This run uses the IHP SG13G2 PDK with a modified .lib file. The gates' delay, capacitance and power values were changed, so the results differ from those of the original IHP SG13G2. The other PDK files (.lef, .gds, wire RC) are unchanged.

**src/rtl/fetch_decode_queue.sv**
```systemverilog
// Circular fetch->decode queue holding {pc, pc+4, instr}; flushed on execute redirect.
// Optional same-cycle empty-queue bypass enabled by defining IFQ_BYPASS_EN.
module fetch_decode_queue #(
  parameter int unsigned DEPTH     = 4,
  parameter logic [31:0] NOP_INSTR = 32'h0000_0013
) (
  input  logic                       clk,
  input  logic                       reset,
  input  logic                       F_valid,
  input  logic [31:0]                F_pc_current,
  input  logic [31:0]                F_pc_plus_4,
  input  logic [31:0]                F_instr,
  output logic                       F_ready,
  output logic                       D_valid,
  output logic [31:0]                D_pc,
  output logic [31:0]                D_pc_plus_4,
  output logic [31:0]                D_instr,
  input  logic                       D_ready,
  input  logic                       E_flush,
  output logic [$clog2(DEPTH):0]     count
);

  localparam int unsigned PW = $clog2(DEPTH);
  localparam int unsigned CW = PW + 1;

  typedef struct packed {
    logic [31:0] pc;
    logic [31:0] pc_plus_4;
    logic [31:0] instr;
  } entry_t;

  entry_t        mem [DEPTH];
  entry_t        head;
  logic [PW-1:0] wr_ptr;
  logic [PW-1:0] rd_ptr;
  logic          full;
  logic          empty;
  logic          bypass;
  logic          push;
  logic          pop;

  assign full  = (count == CW'(DEPTH));
  assign empty = (count == '0);

`ifdef IFQ_BYPASS_EN
  assign bypass = empty & F_valid & ~E_flush;
`else
  assign bypass = 1'b0;
`endif

  // Ready is a function of registered occupancy only, so a full queue refuses even when popping.
  assign F_ready = ~full;
  assign push    = F_valid & F_ready & ~E_flush & ~(bypass & D_ready);
  assign pop     = ~empty & D_ready & ~E_flush;

  // Head presentation: stored entry, or live fetch data when bypassing an empty queue.
  always_comb begin
    head        = mem[rd_ptr];
    D_valid     = ~empty | bypass;
    D_pc        = '0;
    D_pc_plus_4 = '0;
    D_instr     = NOP_INSTR;
    if (bypass) begin
      head = '{pc: F_pc_current, pc_plus_4: F_pc_plus_4, instr: F_instr};
    end
    if (D_valid) begin
      D_pc        = head.pc;
      D_pc_plus_4 = head.pc_plus_4;
      D_instr     = head.instr;
    end
  end

  // Pointer and occupancy state; flush outranks any push/pop in the same cycle.
  always_ff @(posedge clk) begin
    if (reset || E_flush) begin
      wr_ptr <= '0;
      rd_ptr <= '0;
      count  <= '0;
    end else begin
      if (push) wr_ptr <= wr_ptr + PW'(1);
      if (pop)  rd_ptr <= rd_ptr + PW'(1);
      case ({push, pop})
        2'b10:   count <= count + CW'(1);
        2'b01:   count <= count - CW'(1);
        default: count <= count;
      endcase
    end
  end

  // Storage needs no reset; unread slots are never presented.
  always_ff @(posedge clk) begin
    if (!reset && push) begin
      mem[wr_ptr] <= '{pc: F_pc_current, pc_plus_4: F_pc_plus_4, instr: F_instr};
    end
  end

endmodule

```
**config.mk**
```make
export PLATFORM = ihp-sg13g2
export DESIGN_NAME = fetch_decode_queue
export DESIGN_NICKNAME = d
export VERILOG_FILES = /design/src/rtl/fetch_decode_queue.sv
export SDC_FILE = /design/constraint.sdc
export NUM_CORES = 1
export LEC_CHECK = 0
export ABC_CLOCK_PERIOD_IN_PS = 1500
export BUFFER_PORTS_ARGS = -buffer_cell sg13g2_buf_2
export CAP_MARGIN = 0
export CORE_MARGIN = 22
export CORE_UTILIZATION = 44
export CTS_CLUSTER_DIAMETER = 120
export DETAILED_ROUTE_END_ITERATION = 12
export LIB_FILES = /design/modified/sg13g2_stdcell_typ_1p20V_25C.lib
export PLACE_DENSITY_LB_ADDON = 0.08
export SYNTH_ARGS = -nofsm -noshare
export SYNTH_HDL_FRONTEND = slang
export SYNTH_SLANG_ARGS = --single-unit
```
**constraint.sdc**
```tcl
create_clock -name clk -period 1.5 [get_ports clk]
set_clock_uncertainty 0.1 [all_clocks]
set_input_delay 0.3 -clock clk [delete_from_list [all_inputs] [get_ports clk]]
set_output_delay 0.3 -clock clk [all_outputs]
set_load 0.02 [all_outputs]
```
**ihp-sg13g2_excerpts/config.mk**
```make
# Excerpt of ihp-sg13g2/config.mk
# A value set with ?= is a default, which the design's own settings replace.
export DONT_USE_CELLS += \
sg13g2_lgcp_1 \
sg13g2_sighold \
sg13g2_slgcp_1 \
sg13g2_dfrbp_2
export CORE_MARGIN ?= 17.5
export PLACE_DENSITY ?= 0.65
export MIN_ROUTING_LAYER    ?= Metal2
export MAX_ROUTING_LAYER    ?= Metal5
```
**ihp-sg13g2_excerpts/tech.lef**
```lef
# Excerpt of ihp-sg13g2/lef/sg13g2_tech.lef
LAYER Metal1
  TYPE ROUTING ;
  DIRECTION HORIZONTAL ;
  PITCH 0.42 ;
  WIDTH 0.16 ;
END Metal1
LAYER Metal2
  TYPE ROUTING ;
  DIRECTION VERTICAL ;
  PITCH 0.48 ;
  WIDTH 0.20 ;
END Metal2
LAYER Metal3
  TYPE ROUTING ;
  DIRECTION HORIZONTAL ;
  PITCH 0.42 ;
  WIDTH 0.20 ;
END Metal3
LAYER Metal4
  TYPE ROUTING ;
  DIRECTION VERTICAL ;
  PITCH 0.48 ;
  WIDTH 0.20 ;
END Metal4
LAYER Metal5
  TYPE ROUTING ;
  DIRECTION HORIZONTAL ;
  PITCH 0.42 ;
  WIDTH 0.20 ;
END Metal5
# Excerpt of ihp-sg13g2/lef/sg13g2_stdcell.lef
SITE CoreSite
  CLASS CORE ;
  SIZE 0.48 BY 3.78 ;
END CoreSite
```
**ihp-sg13g2_excerpts/setRC.tcl**
```tcl
# Excerpt of ihp-sg13g2/setRC.tcl
# Resistance in kohm and capacitance in pF, per um of wire. Final timing uses extracted values instead.
set_layer_rc -layer Metal2 -resistance 2.53519E-03 -capacitance 1.69121E-04
set_layer_rc -layer Metal3 -resistance 1.54329E-03 -capacitance 1.82832E-04
set_layer_rc -layer Metal4 -resistance 6.31424E-04 -capacitance 1.66454E-04
set_layer_rc -layer Metal5 -resistance 6.84051E-04 -capacitance 8.57431E-05
set_wire_rc -signal -resistance 2.07259E-03 -capacitance 1.73072E-04
set_wire_rc -clock -resistance 2.48603E-03 -capacitance 1.44812E-04
```
**ihp-sg13g2_excerpts/modified/cells.lib**
```liberty
/* Modified .lib (not the original IHP SG13G2 values) */
/* Excerpt of the modified library that the flow read. It holds, for a selection of cell families,
   the type with the most total area after synthesis of the first run. It also covers part of the
   worst setup path after layout of the first run. Some of that path's arcs have their delay table,
   with only the index points near the path's slews and loads. Where several tables fit an arc's
   edges, the slowest sets its delay; tables that set no delay on this path are left out. Further
   tables are examples, with their first few index points only. Other cells, attributes and tables
   are omitted. */
/* /design/modified/sg13g2_stdcell_typ_1p20V_25C.lib (modified) */
library (sg13g2_stdcell_typ_1p20V_25C) {
  delay_model : table_lookup;
  capacitive_load_unit (1,pf);
  leakage_power_unit : "1pW";
  time_unit : "1ns";
  voltage_unit : "1V";
  input_threshold_pct_fall : 50;
  input_threshold_pct_rise : 50;
  nom_voltage : 1.2;
  output_threshold_pct_fall : 50;
  output_threshold_pct_rise : 50;
  slew_lower_threshold_pct_fall : 20;
  slew_lower_threshold_pct_rise : 20;
  slew_upper_threshold_pct_fall : 80;
  slew_upper_threshold_pct_rise : 80;
  power_lut_template (POWER_7x7ds1) {
    variable_1 : input_transition_time;
    variable_2 : total_output_net_capacitance;
  }
  lu_table_template (TIMING_DELAY_7x7ds1) {
    variable_1 : input_net_transition;
    variable_2 : total_output_net_capacitance;
  }
  power_lut_template (passive_POWER_7x1ds1) {
    variable_1 : input_transition_time;
  }
  cell (sg13g2_a21oi_2) {
    area : 14.5152;
    cell_leakage_power : 325.103;
    pin (Y) {
      direction : "output";
      function : "!((A1*A2)+B1)";
      timing () {
        related_pin : "A1";
        timing_sense : negative_unate;
        timing_type : combinational;
        cell_rise (TIMING_DELAY_7x7ds1) {
          index_1 ("0.0186, 0.0966");
          index_2 ("0.001, 0.0468");
          values ( \
            "0.0503733, 0.210654", \
            "0.0794115, 0.248854" \
          );
        }
      }
    }
    pin (A1) {
      direction : "input";
      capacitance : 0.0045923;
      rise_capacitance : 0.00454891;
      fall_capacitance : 0.00463569;
    }
    pin (A2) {
      direction : "input";
      capacitance : 0.00480342;
      rise_capacitance : 0.00487537;
      fall_capacitance : 0.00473147;
    }
    pin (B1) {
      direction : "input";
      capacitance : 0.00445569;
      rise_capacitance : 0.0045675;
      fall_capacitance : 0.00434386;
    }
  }
  cell (sg13g2_and2_1) {
    area : 9.072;
    cell_leakage_power : 138.986;
    pin (X) {
      direction : "output";
      function : "(A*B)";
      timing () {
        related_pin : "B";
        timing_sense : positive_unate;
        timing_type : combinational;
        cell_fall (TIMING_DELAY_7x7ds1) {
          index_1 ("0.0186, 0.0966");
          index_2 ("0.001, 0.0234, 0.039");
          values ( \
            "0.0473125, 0.090833, 0.117824", \
            "0.0749717, 0.119363, 0.146465" \
          );
        }
      }
      internal_power () {
        related_pin : "B";
        rise_power (POWER_7x7ds1) {
          index_1 ("0.0186, 0.0966, 0.174");
          index_2 ("0.001, 0.0234");
          values ( \
            "0.00627756, 0.00660088", \
            "0.00607951, 0.00636894", \
            "0.00604343, 0.00628469" \
          );
        }
      }
    }
    pin (A) {
      direction : "input";
      capacitance : 0.00282224;
      rise_capacitance : 0.00282425;
      fall_capacitance : 0.00282022;
    }
    pin (B) {
      direction : "input";
      capacitance : 0.00281509;
      rise_capacitance : 0.00287434;
      fall_capacitance : 0.00275584;
    }
  }
  cell (sg13g2_buf_16) {
    area : 45.36;
    cell_leakage_power : 1593.2;
    pin (X) {
      direction : "output";
      function : "A";
    }
    pin (A) {
      direction : "input";
      capacitance : 0.0148334;
      rise_capacitance : 0.0150821;
      fall_capacitance : 0.0145847;
    }
  }
  cell (sg13g2_buf_2) {
    area : 9.072;
    pin (X) {
      direction : "output";
      function : "A";
      timing () {
        related_pin : "A";
        timing_sense : positive_unate;
        timing_type : combinational;
        cell_fall (TIMING_DELAY_7x7ds1) {
          index_1 ("0.0186, 0.0966");
          index_2 ("0.001, 0.0468, 0.078");
          values ( \
            "0.0476172, 0.095603, 0.123011", \
            "0.0759164, 0.124916, 0.15239" \
          );
        }
      }
    }
    pin (A) {
      direction : "input";
      capacitance : 0.00227876;
      rise_capacitance : 0.00231681;
      fall_capacitance : 0.0022407;
    }
  }
  cell (sg13g2_buf_4) {
    area : 14.5152;
    pin (X) {
      direction : "output";
      function : "A";
      timing () {
        related_pin : "A";
        timing_sense : positive_unate;
        timing_type : combinational;
        cell_rise (TIMING_DELAY_7x7ds1) {
          index_1 ("0.0186, 0.0966");
          index_2 ("0.001, 0.0936");
          values ( \
            "0.0552729, 0.114248", \
            "0.0877984, 0.147696" \
          );
        }
      }
    }
    pin (A) {
      direction : "input";
      capacitance : 0.00322087;
      rise_capacitance : 0.0033575;
      fall_capacitance : 0.00308425;
    }
  }
  cell (sg13g2_buf_8) {
    area : 23.5872;
    pin (X) {
      direction : "output";
      function : "A";
      timing () {
        related_pin : "A";
        timing_sense : positive_unate;
        timing_type : combinational;
        cell_rise (TIMING_DELAY_7x7ds1) {
          index_1 ("0.0186, 0.0966");
          index_2 ("0.001, 0.1872");
          values ( \
            "0.0435789, 0.100395", \
            "0.0730692, 0.130802" \
          );
        }
      }
    }
    pin (A) {
      direction : "input";
      capacitance : 0.00745223;
      rise_capacitance : 0.0075767;
      fall_capacitance : 0.00732777;
    }
  }
  cell (sg13g2_dfrbpq_1) {
    area : 48.9888;
    cell_leakage_power : 832.141;
    pin (Q) {
      direction : "output";
      function : "IQ";
    }
    pin (CLK) {
      direction : "input";
      capacitance : 0.00224344;
      rise_capacitance : 0.00240517;
      fall_capacitance : 0.00205475;
      internal_power () {
        rise_power (passive_POWER_7x1ds1) {
          index_1 ("0.0186, 0.0966");
          values ( \
            "0.0118201, 0.0114067" \
          );
        }
      }
    }
    pin (D) {
      direction : "input";
      capacitance : 0.00114989;
      rise_capacitance : 0.00114172;
      fall_capacitance : 0.00115807;
    }
    pin (RESET_B) {
      direction : "input";
      capacitance : 0.00412019;
      rise_capacitance : 0.00412824;
      fall_capacitance : 0.00411349;
    }
    ff (IQ,IQN) {
      clear : "RESET_B'";
      clocked_on : "CLK";
      next_state : "D";
    }
  }
  cell (sg13g2_dfrbpq_2) {
    area : 50.8032;
    pin (Q) {
      direction : "output";
      function : "IQ";
      timing () {
        related_pin : "CLK";
        timing_sense : non_unate;
        timing_type : rising_edge;
        cell_rise (TIMING_DELAY_7x7ds1) {
          index_1 ("0.0186, 0.0966, 0.174");
          index_2 ("0.001, 0.0468");
          values ( \
            "0.137333, 0.196181", \
            "0.168123, 0.226964", \
            "0.189186, 0.248014" \
          );
        }
      }
    }
    pin (CLK) {
      direction : "input";
      capacitance : 0.00225104;
      rise_capacitance : 0.00241305;
      fall_capacitance : 0.00206203;
    }
    pin (D) {
      direction : "input";
      capacitance : 0.00115286;
      rise_capacitance : 0.0011448;
      fall_capacitance : 0.00116092;
    }
    pin (RESET_B) {
      direction : "input";
      capacitance : 0.00415588;
      rise_capacitance : 0.00416427;
      fall_capacitance : 0.00414889;
    }
    ff (IQ,IQN) {
      clear : "RESET_B'";
      clocked_on : "CLK";
      next_state : "D";
    }
  }
  cell (sg13g2_inv_1) {
    area : 5.4432;
    cell_leakage_power : 112.146;
    pin (Y) {
      direction : "output";
      function : "!(A)";
      timing () {
        related_pin : "A";
        timing_sense : negative_unate;
        timing_type : combinational;
        cell_rise (TIMING_DELAY_7x7ds1) {
          index_1 ("0.0186, 0.0966, 0.174");
          index_2 ("0.001, 0.0234, 0.039");
          values ( \
            "0.0199478, 0.08235, 0.124293", \
            "0.0386384, 0.123558, 0.167172", \
            "0.0479755, 0.156199, 0.2049" \
          );
        }
      }
    }
    pin (A) {
      direction : "input";
      capacitance : 0.00215059;
      rise_capacitance : 0.0021894;
      fall_capacitance : 0.00211178;
    }
  }
  cell (sg13g2_mux2_1) {
    area : 18.144;
    cell_leakage_power : 241.412;
    pin (X) {
      direction : "output";
      function : "(!S*A0)+(S*A1)";
      internal_power () {
        related_pin : "S";
        rise_power (POWER_7x7ds1) {
          index_1 ("0.0186, 0.0966");
          index_2 ("0.001, 0.0234, 0.039");
          values ( \
            "0.00517376, 0.0053907, 0.00540638", \
            "0.0051217, 0.00532764, 0.00536092" \
          );
        }
      }
    }
    pin (A0) {
      direction : "input";
      capacitance : 0.00264152;
      rise_capacitance : 0.00268186;
      fall_capacitance : 0.00260118;
    }
    pin (A1) {
      direction : "input";
      capacitance : 0.00274038;
      rise_capacitance : 0.00278056;
      fall_capacitance : 0.0027002;
    }
    pin (S) {
      direction : "input";
      capacitance : 0.00479779;
      rise_capacitance : 0.00484176;
      fall_capacitance : 0.00475383;
    }
  }
  cell (sg13g2_mux4_1) {
    area : 38.1024;
    pin (X) {
      direction : "output";
      function : "(A0*(!S0*!S1))+(A1*(S0*!S1))+(A2*(!S0*S1))+(A3*(S0*S1))";
      timing () {
        related_pin : "S0";
        timing_sense : negative_unate;
        timing_type : combinational;
        when : "(A2 * !A3 * S1)";
        cell_fall (TIMING_DELAY_7x7ds1) {
          index_1 ("0.0186, 0.0966");
          index_2 ("0.001, 0.0234");
          values ( \
            "0.192887, 0.273021", \
            "0.232084, 0.312079" \
          );
        }
      }
    }
    pin (A0) {
      direction : "input";
      capacitance : 0.00264328;
      rise_capacitance : 0.00268459;
      fall_capacitance : 0.00260197;
    }
    pin (A1) {
      direction : "input";
      capacitance : 0.00262175;
      rise_capacitance : 0.00266052;
      fall_capacitance : 0.00258299;
    }
    pin (A2) {
      direction : "input";
      capacitance : 0.002642;
      rise_capacitance : 0.00268166;
      fall_capacitance : 0.00260233;
    }
    pin (A3) {
      direction : "input";
      capacitance : 0.00270067;
      rise_capacitance : 0.00273922;
      fall_capacitance : 0.00266211;
    }
    pin (S0) {
      direction : "input";
      capacitance : 0.00783634;
      rise_capacitance : 0.00933913;
      fall_capacitance : 0.00633355;
    }
    pin (S1) {
      direction : "input";
      capacitance : 0.00476715;
      rise_capacitance : 0.00481964;
      fall_capacitance : 0.00471466;
    }
  }
  cell (sg13g2_nand3b_1) {
    area : 12.7008;
    cell_leakage_power : 277.119;
    pin (Y) {
      direction : "output";
      function : "!(!A_N*B*C)";
      timing () {
        related_pin : "A_N";
        timing_sense : positive_unate;
        timing_type : combinational;
        cell_rise (TIMING_DELAY_7x7ds1) {
          index_1 ("0.0186, 0.0966, 0.174");
          index_2 ("0.001, 0.0234");
          values ( \
            "0.0653404, 0.142205", \
            "0.105133, 0.182751", \
            "0.130404, 0.208547" \
          );
        }
      }
    }
    pin (A_N) {
      direction : "input";
      capacitance : 0.00242259;
      rise_capacitance : 0.00245525;
      fall_capacitance : 0.00238992;
    }
    pin (B) {
      direction : "input";
      capacitance : 0.00324067;
      rise_capacitance : 0.00335588;
      fall_capacitance : 0.00312544;
    }
    pin (C) {
      direction : "input";
      capacitance : 0.00325893;
      rise_capacitance : 0.00339115;
      fall_capacitance : 0.0031267;
    }
  }
  cell (sg13g2_nor2_1) {
    area : 7.2576;
    cell_leakage_power : 122.727;
    pin (Y) {
      direction : "output";
      function : "!(A+B)";
      timing () {
        related_pin : "A";
        timing_sense : negative_unate;
        timing_type : combinational;
        cell_rise (TIMING_DELAY_7x7ds1) {
          index_1 ("0.0186, 0.0966, 0.174");
          index_2 ("0.001, 0.0234, 0.039");
          values ( \
            "0.0385921, 0.159084, 0.24168", \
            "0.0603618, 0.187717, 0.270591", \
            "0.0721906, 0.2127, 0.296632" \
          );
        }
      }
    }
    pin (A) {
      direction : "input";
      capacitance : 0.0022197;
      rise_capacitance : 0.00219889;
      fall_capacitance : 0.0022405;
    }
    pin (B) {
      direction : "input";
      capacitance : 0.00213091;
      rise_capacitance : 0.00218472;
      fall_capacitance : 0.0020771;
    }
  }
  cell (sg13g2_o21ai_1) {
    area : 9.072;
    cell_leakage_power : 134.238;
    pin (Y) {
      direction : "output";
      function : "!((A1+A2)*B1)";
      timing () {
        related_pin : "A1";
        timing_sense : negative_unate;
        timing_type : combinational;
        cell_rise (TIMING_DELAY_7x7ds1) {
          index_1 ("0.0186, 0.0966, 0.174");
          index_2 ("0.001, 0.0234");
          values ( \
            "0.0501311, 0.16772", \
            "0.0715112, 0.192024", \
            "0.085413, 0.212824" \
          );
        }
      }
    }
    pin (A1) {
      direction : "input";
      capacitance : 0.00252866;
      rise_capacitance : 0.00259813;
      fall_capacitance : 0.00245919;
    }
    pin (A2) {
      direction : "input";
      capacitance : 0.00250545;
      rise_capacitance : 0.00264566;
      fall_capacitance : 0.00236525;
    }
    pin (B1) {
      direction : "input";
      capacitance : 0.00240722;
      rise_capacitance : 0.00247472;
      fall_capacitance : 0.00233973;
    }
  }
  cell (sg13g2_or2_1) {
    area : 9.072;
    cell_leakage_power : 127.533;
    pin (X) {
      direction : "output";
      function : "(A+B)";
      timing () {
        related_pin : "A";
        timing_sense : positive_unate;
        timing_type : combinational;
        cell_rise (TIMING_DELAY_7x7ds1) {
          index_1 ("0.0186, 0.0966");
          index_2 ("0.001, 0.0234");
          values ( \
            "0.0546757, 0.118671", \
            "0.0907245, 0.155227" \
          );
        }
      }
    }
    pin (A) {
      direction : "input";
      capacitance : 0.00187625;
      rise_capacitance : 0.00186907;
      fall_capacitance : 0.00188342;
    }
    pin (B) {
      direction : "input";
      capacitance : 0.00174581;
      rise_capacitance : 0.00178521;
      fall_capacitance : 0.00170641;
    }
  }
  cell (sg13g2_tiehi) {
    area : 7.2576;
    cell_leakage_power : 70.8406;
    pin (L_HI) {
      direction : "output";
      function : "1";
    }
  }
  cell (sg13g2_xnor2_1) {
    area : 14.5152;
    cell_leakage_power : 233.72;
    pin (Y) {
      direction : "output";
      function : "!(A^B)";
      timing () {
        related_pin : "A";
        timing_sense : non_unate;
        timing_type : combinational;
        cell_rise (TIMING_DELAY_7x7ds1) {
          index_1 ("0.0186, 0.0966, 0.174");
          index_2 ("0.001, 0.0234, 0.039");
          values ( \
            "0.041885, 0.14354, 0.212787", \
            "0.0630921, 0.168309, 0.237837", \
            "0.0762663, 0.189703, 0.259831" \
          );
        }
      }
    }
    pin (A) {
      direction : "input";
      capacitance : 0.00500339;
      rise_capacitance : 0.00503293;
      fall_capacitance : 0.00497385;
    }
    pin (B) {
      direction : "input";
      capacitance : 0.0045286;
      rise_capacitance : 0.00454755;
      fall_capacitance : 0.00450964;
    }
  }
}
```
# results with the modified .lib
; ---- Yosys cells after proc, flatten, opt, wreduce, memory -nomap -nowiden
; Memory sizes are Yosys's and may differ from the RTL's. A register that Yosys moved wholly into a read port is not among the register bits.
; Cells that the tools add are included.
[totals]
reg_bits = 7
ram_bits = 384
inputBits = 101
output_inout_bits = 101
mem_count = 1
[mem_list]
columns = name, depth, width, read_ports, rd_ports_with_merged_regs, wr, line
row1 = mem, 4, 96, 1, 1, 1, 32  ; entry_t mem [DEPTH];
[classes]
add_sub_neg = 4
eq_ne = 3
muxes = 8
n_bitwise = 7
n_reduce_logical = 5
[op_table]
columns = operator, n
row1 = two-way mux 32 bit, 3
row2 = case mux 3 bit (2 select lines), 1
row3 = adder 2 x 1 -> 2 bit (second input constant), 2
row4 = bitwise AND 1 bit, 4
row5 = two-way mux 2 bit, 2
row6 = adder 3 x 1 -> 3 bit (second input constant), 1
row7 = == test 3 bit (second input constant), 1
row8 = logical NOT 3 bit, 1
row9 = NOT 1 bit, 3
row10 = subtractor 3 x 1 -> 3 bit (second input constant), 1
row11 = == test 2 x 1 -> 1 bit (second input constant), 1
row12 = == test 2 bit (second input constant), 1
row13 = two-way mux 1 bit, 2
row14 = nonzero test 2 bit, 1
row15 = logical AND 1 bit, 1
row16 = logical NOT 1 bit, 1
row17 = logical OR 1 bit, 1

; ---- Longest topological paths before layout
; Gate-level depths: netlist of the first run.
[depth]
depth_word = 7
ltp_mapped = 8
depth_no_buf = 5

; ---- Worst setup path before layout of the first run
; OpenSTA, ideal clock, no wires.
[synth_timing]
kind = register -> output
start = reg with a tool-made name
end = out D_pc[0]
arrival_time_ps = 836
path_slack_ps = 264
path_stages_with_launch = 6
path_buffers = 3
path_cell_list = dfrbpq_1 -> buf_2 -> buf_2 -> buf_2 -> mux4_1 -> and2_1
[synth_rtl]
columns = element, line
row1 = end: declaration, 15  ; output logic [31:0] D_pc,

; ---- The excerpt's cells in the synthesized netlist of the first run
[synth_cell_usage]
columns = cell_type, n, area_um2
row1 = dfrbpq_1, 393, 19252.6
row2 = mux2_1, 384, 6967.3
row3 = mux4_1, 96, 3657.8
row4 = and2_1, 93, 843.7
row5 = buf_16, 8, 362.9
row6 = buf_4, 20, 290.3
row7 = buf_8, 10, 235.9
row8 = buf_2, 20, 181.4
row9 = nor2_1, 10, 72.6
row10 = xnor2_1, 4, 58.1
row11 = nand3b_1, 4, 50.8
row12 = or2_1, 4, 36.3
row13 = a21oi_2, 2, 29.0
row14 = inv_1, 4, 21.8
row15 = o21ai_1, 1, 9.1
row16 = tiehi, 1, 7.3
row17 = other types (13), 42, 362.8
row18 = total, 1096, 32439.6

; ---- Cell delays on the worst setup path of the routed design of the first run
; Extracted parasitics: loads include the wires, and delays are computed at the effective capacitance, not at the whole load.
[layout_launch]
kind = register -> output
launch_clock_arrival_ns = 0.2467
[layout_path_arcs]
columns = cell_type, arc, edge_in_out, wire_delay_in_ns, input_transition_ns, fanout, load_cap_pF, cell_delay_ns, out_arrival_ns
row1 = dfrbpq_2, CLK -> Q, rise -> rise, 0.0000, 0.0189, 3, 0.0266, 0.1702, 0.4169
row2 = buf_8, A -> X, rise -> rise, 0.0003, 0.0537, 7, 0.0767, 0.0790, 0.4962
row3 = buf_4, A -> X, rise -> rise, 0.0027, 0.0400, 6, 0.0716, 0.1085, 0.6074
row4 = mux4_1, S0 -> X, rise -> fall, 0.0001, 0.0672, 1, 0.0116, 0.2551, 0.8626
row5 = and2_1, B -> X, fall -> fall, 0.0002, 0.0631, 1, 0.0033, 0.0676, 0.9305
row6 = buf_2, A -> X, fall -> fall, 0.0000, 0.0175, 1, 0.0248, 0.0719, 1.0024
[layout_path_end]
arrival_time_ns = 1.0028
required_time_ns = 1.1000
path_slack_ns = 0.0972

# results with the modified .lib
==> results of run 1 <==
[cells by family (layout without fill, tap and decap cells)]
logic type | Yosys count | after routing | share of synthesized area
mux | 480 | 480 | 0.3275
other cells | 1 | 393 | 0.0002237
compound gates | 8 | 8 | 0.002739
flops | 393 | 393 | 0.5935
simple gates | 123 | 123 | 0.03451
xor+xnor | 6 | 6 | 0.002685
buf+inv | 85 | 445 | 0.03882
[sequential cells by signal, summed over array words and instances (netlist names), named ones only]
signal and flops:
wr_ptr 2, rd_ptr 2, mem 384, count 3
[stage by stage]
stage          power [mW]  hold slack [ns]  setup TNS (ns)    util
3_3_place_gp        18.78           0.1518               0  0.5117
3_5_place_dp        18.82           0.1478               0  0.5117
6_report            25.58           0.1362               0  0.5558
4_1_cts             25.74           0.1004         -0.1566  0.5536
5_1_grt             26.36          0.09363               0  0.5558
2_1_floorplan       18.20           0.1355               0       -
[worst max-delay path, cell delays in order, from the launching register on]
cell and delay [ns]:
dfrbpq_2 0.17, buf_8 0.08, buf_4 0.11, mux4_1 0.26
and2_1 0.07, buf_2 0.07
[what timing repair did]
| item | in CTS | in global routing |
|---|---|---|
| setup endpoints to repair | 93 | 84 |
| setup buffers | 0 | 3 |
| gates resized for setup | 50 | 22 |
[Yosys cell counts, drive strengths merged]
cell    instances  area [sq um]
nand3           3         27.22
buf            81          1237
nor3            2         25.40
xor2            2         29.03
or2             4         36.29
xnor2           4         58.06
tiehi           1         7.258
mux4           96          3658
and3            1         12.70
a21oi           5         56.25
nand3b          4         50.80
nand2           3         21.77
a22oi           1         10.85
inv             4         21.77
nor2           11         83.46
dfrbpq        393         19250
nor2b           1         9.072
o21ai           1         9.072
mux2          384          6967
and2           93         843.7
nand2b          1         9.072
a21o            1         12.70
[routing by layer]
metal | vias up | track usage | share of wire | wire [microns]
Metal3 | 2 | 0.1278 | 0.47 | 26680
Metal2 | 4401 | 0.1798 | 0.53 | 30330
Metal1 | 5545 | - | - | -
Metal4 | 0 | 0 | 0.0018 | 100
Metal5 | - | 0 | 0 | 0
[final cells by class]
class                   count  area [sq um]  share of cell area
tie cells                 393          2852             0.07051
multi-input cells         617         11920              0.2947
clock buffers              67          2807             0.06939
flip-flops and latches    393         19260              0.4761
repair buffers            374          3589             0.08872
inverters                   4         23.59           0.0005831
[worst min path at each step]
stage          slack (ns)    endpoint             from
2_1_floorplan        0.14    register        rd_ptr[1]
3_3_place_gp         0.15   rd_ptr[1]        rd_ptr[1]
3_5_place_dp         0.15   rd_ptr[1]        rd_ptr[1]
4_1_cts              0.10  mem[0][47]  F_pc_plus_4[15]
5_1_grt              0.09  mem[0][47]  F_pc_plus_4[15]
6_report             0.14  mem[0][47]  F_pc_plus_4[15]
[report_power, final]
part,internal (mW),switching [mW]
sequential,16.9,0.390
clock,4.11,2.75
combinational,0.747,0.703
==> qor.yml, run 1 <==
outcome:
  outcome: "complete, no violations"
pwr:
  p_leak_nw: 2862
  powerDensity_mw_per_mm2: 632.3
  peakVddDrop_mv: 7.333
global_route:
  grt_pass1_vias: 11620
  gr-total-overflow: 0
  grt_pass1_wl_mm: 86.52
  antenna_found_initial: 0
  grt.total_usage: 0.07564
  grt_max_degree: 9
cts:
  cts_root_buf: "buf_8"
  clkTransAtPathRegs_ns: 0.02
  clock-sinks: 393
  numCtsBuffers: 59
  clock_path_buffers: 3
  cts_htree_levels: 3
  tritoncts: "built"
  clk_latency_ns: 0.25
  cts-hold-fix-buffers: 0
worst_setup_path:
  cp-end-kind: "output pin"
  crit_type: "reg2out"
  r2r.worst_path.cells: 7
  start_kind: "register"
  r2r_start: "count[0]"
  ff2ff_setup_slack_ns: 0.25
  path_max_fanout: 7
  cp.arrival_ns: 1.00
  endpoint: "D_pc[16]"
  worstPathRequired_ns: 1.10
  reg2reg_to: "mem[2][2]"
route:
  viasPerCell: 5.383
  wl_per_cell_microns: 30.90
  drt_iter0_markers: 251
  antenna_left: 0
  vias: 9948
  finalWirelength_mm: 57.11
  drc: 0
  drt_first_pass_iters: 4
synthesis:
  ys_seq_elements: 393
  synth_area_sq_mm: 0.03244
  yosysSeqAreaShare: 0.5935
  yosysWarnings: 1
  synth.distinct_cells: 29
  synthCells: 1096
  postSynthAreaPerCell_sq_um: 29.60
hold_path:
  worstHoldPathType: "in2reg"
  hold_path_depth: 2
finish:
  final_nets: 1943
  instances_no_fill: 1848
  final_cell_mix: "tiehi (393), dfrbpq_1 (389), mux2_1 (384), buf_2 (267), mux4_1 (96)"
  layout_commonest_cell: "tiehi"
  fillerInstances: 3674
  stdcell_area_sq_mm: 0.04045
  syn2layout_area_growth_pct: 24.70
  diodes: 0
  drive_gt1_frac: 0.2018
place:
  placed_cells: 1778
  post-place-ws_ns: 0.04072
  dpl-instance-area_sq_mm: 0.03724
  place.gp.congestion: 0.5195
  io_buffers: 201
  dp_hpwl_mm: 44.54
sta:
  tightest_slew_ns: 0.2165
  fmax_mhz: 712.8
  slew_violations: 0
  finalHoldViolCount: 0
  timing.final.crit_share: 0.9352
  relSlewSlack: 0.9136
  rsz0062_at_grt: "false"
  fin_ws_ns: 0.09715
  drv_fanout: 0
  period_needed_ns: 1.403
  setup_viol: 0
die:
  rows: 71
  die_h_microns: 315.5
  n_tap_cell: 0
  io_pins: 202
  die_area_sq_mm: 0.09956
  initial_core_util: 0.4457
  fp.coreArea_sq_mm: 0.07278
  die_w_microns: 315.5
flow_run:
  cap_violations: 0
No activity file was read; power rests on OpenSTA's default activity.
==> run 2: changes to the inputs <==
--- a/config.mk
+++ b/config.mk
@@ -13,7 +13,7 @@
 export CTS_CLUSTER_DIAMETER = 120
 export DETAILED_ROUTE_END_ITERATION = 12
 export LIB_FILES = /design/modified/sg13g2_stdcell_typ_1p20V_25C.lib
-export PLACE_DENSITY_LB_ADDON = 0.08
+export PLACE_DENSITY = 0.6
 export SYNTH_ARGS = -nofsm -noshare
 export SYNTH_HDL_FRONTEND = slang
 export SYNTH_SLANG_ARGS = --single-unit
# results with the modified .lib
==> run 2 against run 1 <==
- critical path depth unchanged
- fmax shrank 1.6%
- total power about the same
- sequential power barely moved
- wire length hardly changed
- clock power hardly changed
- worst setup slack worse by 0.023 ns
- combinational power is essentially flat
==> qor.yml, run 2 (synthesis results as in run 1) <==
cts:
  cts_htree_levels: 3  # unchanged
  numCtsBuffers: 59  # unchanged
  clkTransAtPathRegs_ns: 0.02  # about the same
  cts_root_buf: "buf_8"
  clock_path_buffers: 3  # unchanged
  cts-hold-fix-buffers: 0  # unchanged
  tritoncts: "built"
  clock-sinks: 393  # unchanged
  clk_latency_ns: 0.24  # about the same
route:
  drt_iter0_markers: 270  # +7.6%
  wl_per_cell_microns: 31.35  # +1.5%
  route.metal4.wl_microns: 394  # +290%
  wirelength_metal2_mm: 29.92  # -1.4%
  viasPerCell: 5.434  # +0.94%
  drc: 0  # unchanged
  top_layer: "Metal4"
  route.metal3.wl_mm: 26.84  # +0.61%
  antenna_left: 0  # unchanged
  vias: 9906  # -0.42%
  drt_first_pass_iters: 4  # unchanged
  finalWirelength_mm: 57.15  # about the same
finish:
  layout_commonest_cell: "tiehi"
  fillerInstances: 3666  # -0.22%
  largest_reg_flops: 384  # unchanged
  syn2layout_area_growth_pct: 24.21
  final_cell_mix: "tiehi (393), dfrbpq_1 (391), mux2_1 (384), buf_2 (249), mux4_1 (96)"
  final_nets: 1918  # -1.3%
  diodes: 0  # unchanged
  finalCoreUtilization: 0.5536  # -0.002194
  largest-register: "mem"
  largest_registers: "mem (384), count (3)"
  multi_input_area_sq_mm: 0.01192  # about the same
  register_area_sq_mm: 0.01926  # about the same
  instances_no_fill: 1823  # -1.4%
  stdcell_area_sq_mm: 0.04029  # -0.39%
  drive_gt1_frac: 0.1958  # -0.006009
pwr:
  peakVddDrop_mv: 13.70  # +87%
  powerDensity_mw_per_mm2: 634.3  # +0.32%
  finalPower_mw: 25.56  # about the same
  p_leak_nw: 2876  # +0.47%
global_route:
  grt_pass1_vias: 11490  # -1.1%
  grt_max_degree: 9  # unchanged
  gr-total-overflow: 0  # unchanged
  grt.total_usage: 0.07508  # -0.0005545
  antenna_found_initial: 0  # unchanged
  grt_pass1_wl_mm: 86.07  # -0.52%
worst_setup_path:
  cp.arrival_ns: 1.03  # +0.03 ns
  crit_cells: 5  # unchanged
  slowest_delay_ns: 0.26  # about the same
  slowest_stage: "mux4_1"
  r2r.worst_path.cells: 7  # unchanged
  crit_type: "reg2out"
  critical_path.top_delay_family: "buffers and inverters"
  path_max_fanout: 7  # unchanged
  path_cells: "buf_8 -> buf_4 -> mux4_1 -> and2_1 -> buf_2"
  cp-end-kind: "output pin"
  worstPathRequired_ns: 1.10  # about the same
  start_kind: "register"
  path_buf_inv: 3  # unchanged
place:
  placed_cells: 1748  # -1.7%
  dpl-instance-area_sq_mm: 0.03700  # -0.65%
  post-place-ws_ns: 0.01258  # -0.02814 ns
  place.gp.congestion: 0.5190  # about the same
  io_buffers: 201  # unchanged
  dp_hpwl_mm: 43.86  # -1.5%
die:
  die_h_microns: 315.5  # unchanged
  die_w_microns: 315.5  # unchanged
  n_tap_cell: 0  # unchanged
  die_area_sq_mm: 0.09956  # unchanged
  rows: 71  # unchanged
  fp.coreArea_sq_mm: 0.07278  # unchanged
  io_pins: 202  # unchanged
  initial_core_util: 0.4457  # unchanged
sta:
  fin_ws_ns: 0.07417  # -0.02298 ns
  tightest_slew_ns: 0.2018  # -0.01474 ns
  slew_violations: 0  # unchanged
  fmax_mhz: 701.3  # -1.6%
  setup_viol: 0  # unchanged
  finalHoldViolCount: 0  # unchanged
  hold-worst-slack_ns: 0.1423  # +0.006130 ns
  tns_ns: 0  # unchanged
  drv_fanout: 0  # unchanged
  rsz0062_at_grt: "true"
  relSlewSlack: 0.9195  # +0.005877
  timing.final.crit_share: 0.9506  # +0.01532
  period_needed_ns: 1.426  # +0.02298 ns
outcome:
  outcome: "complete, no violations"
hold_path:
  worstHoldPathType: "in2reg"
  hold_path_depth: 2  # unchanged
flow_run:
  cap_violations: 0  # unchanged
run 2: per-layer routing:
layer   vias to the layer above  global-route usage
Metal5                        -                   0
Metal4                        0                   0
Metal3                       25              0.1283
Metal2                     4392              0.1767
Metal1                     5489                   -
run 2: cell type report:
class | count | share of cell area
Clock buffer | 67 | 0.06966
Inverter | 4 | 0.0006755
Multi-Input combinational cell | 617 | 0.2959
Sequential cell | 393 | 0.4779
Tie cell | 393 | 0.07079
Timing Repair Buffer | 349 | 0.08502
run 2: where the power goes:
part | internal [mW] | switching, mW | total (mW)
registers | 16.9 | 0.387 | 17.3
logic | 0.748 | 0.709 | 1.46
clock network | 4.11 | 2.72 | 6.83
run 2: worst paths after layout:
path | start | end | slack (ns)
worst max-delay path | register | D_pc[18] | 0.07
worst min-delay path | F_pc_current[12] | mem[0][76] | 0.14
worst max register to register | count[1] | mem[2][9] | 0.16
worst min register to register | rd_ptr[1] | register | 0.15
run 2: repair_timing:
item / in CTS / in global routing
endpoints found under the hold margin: 0 / 0
endpoints found under the setup margin: 97 / 74
resized for setup: 47 / 26
pin swaps: 0 / 3
setup buffers: 3 / 6
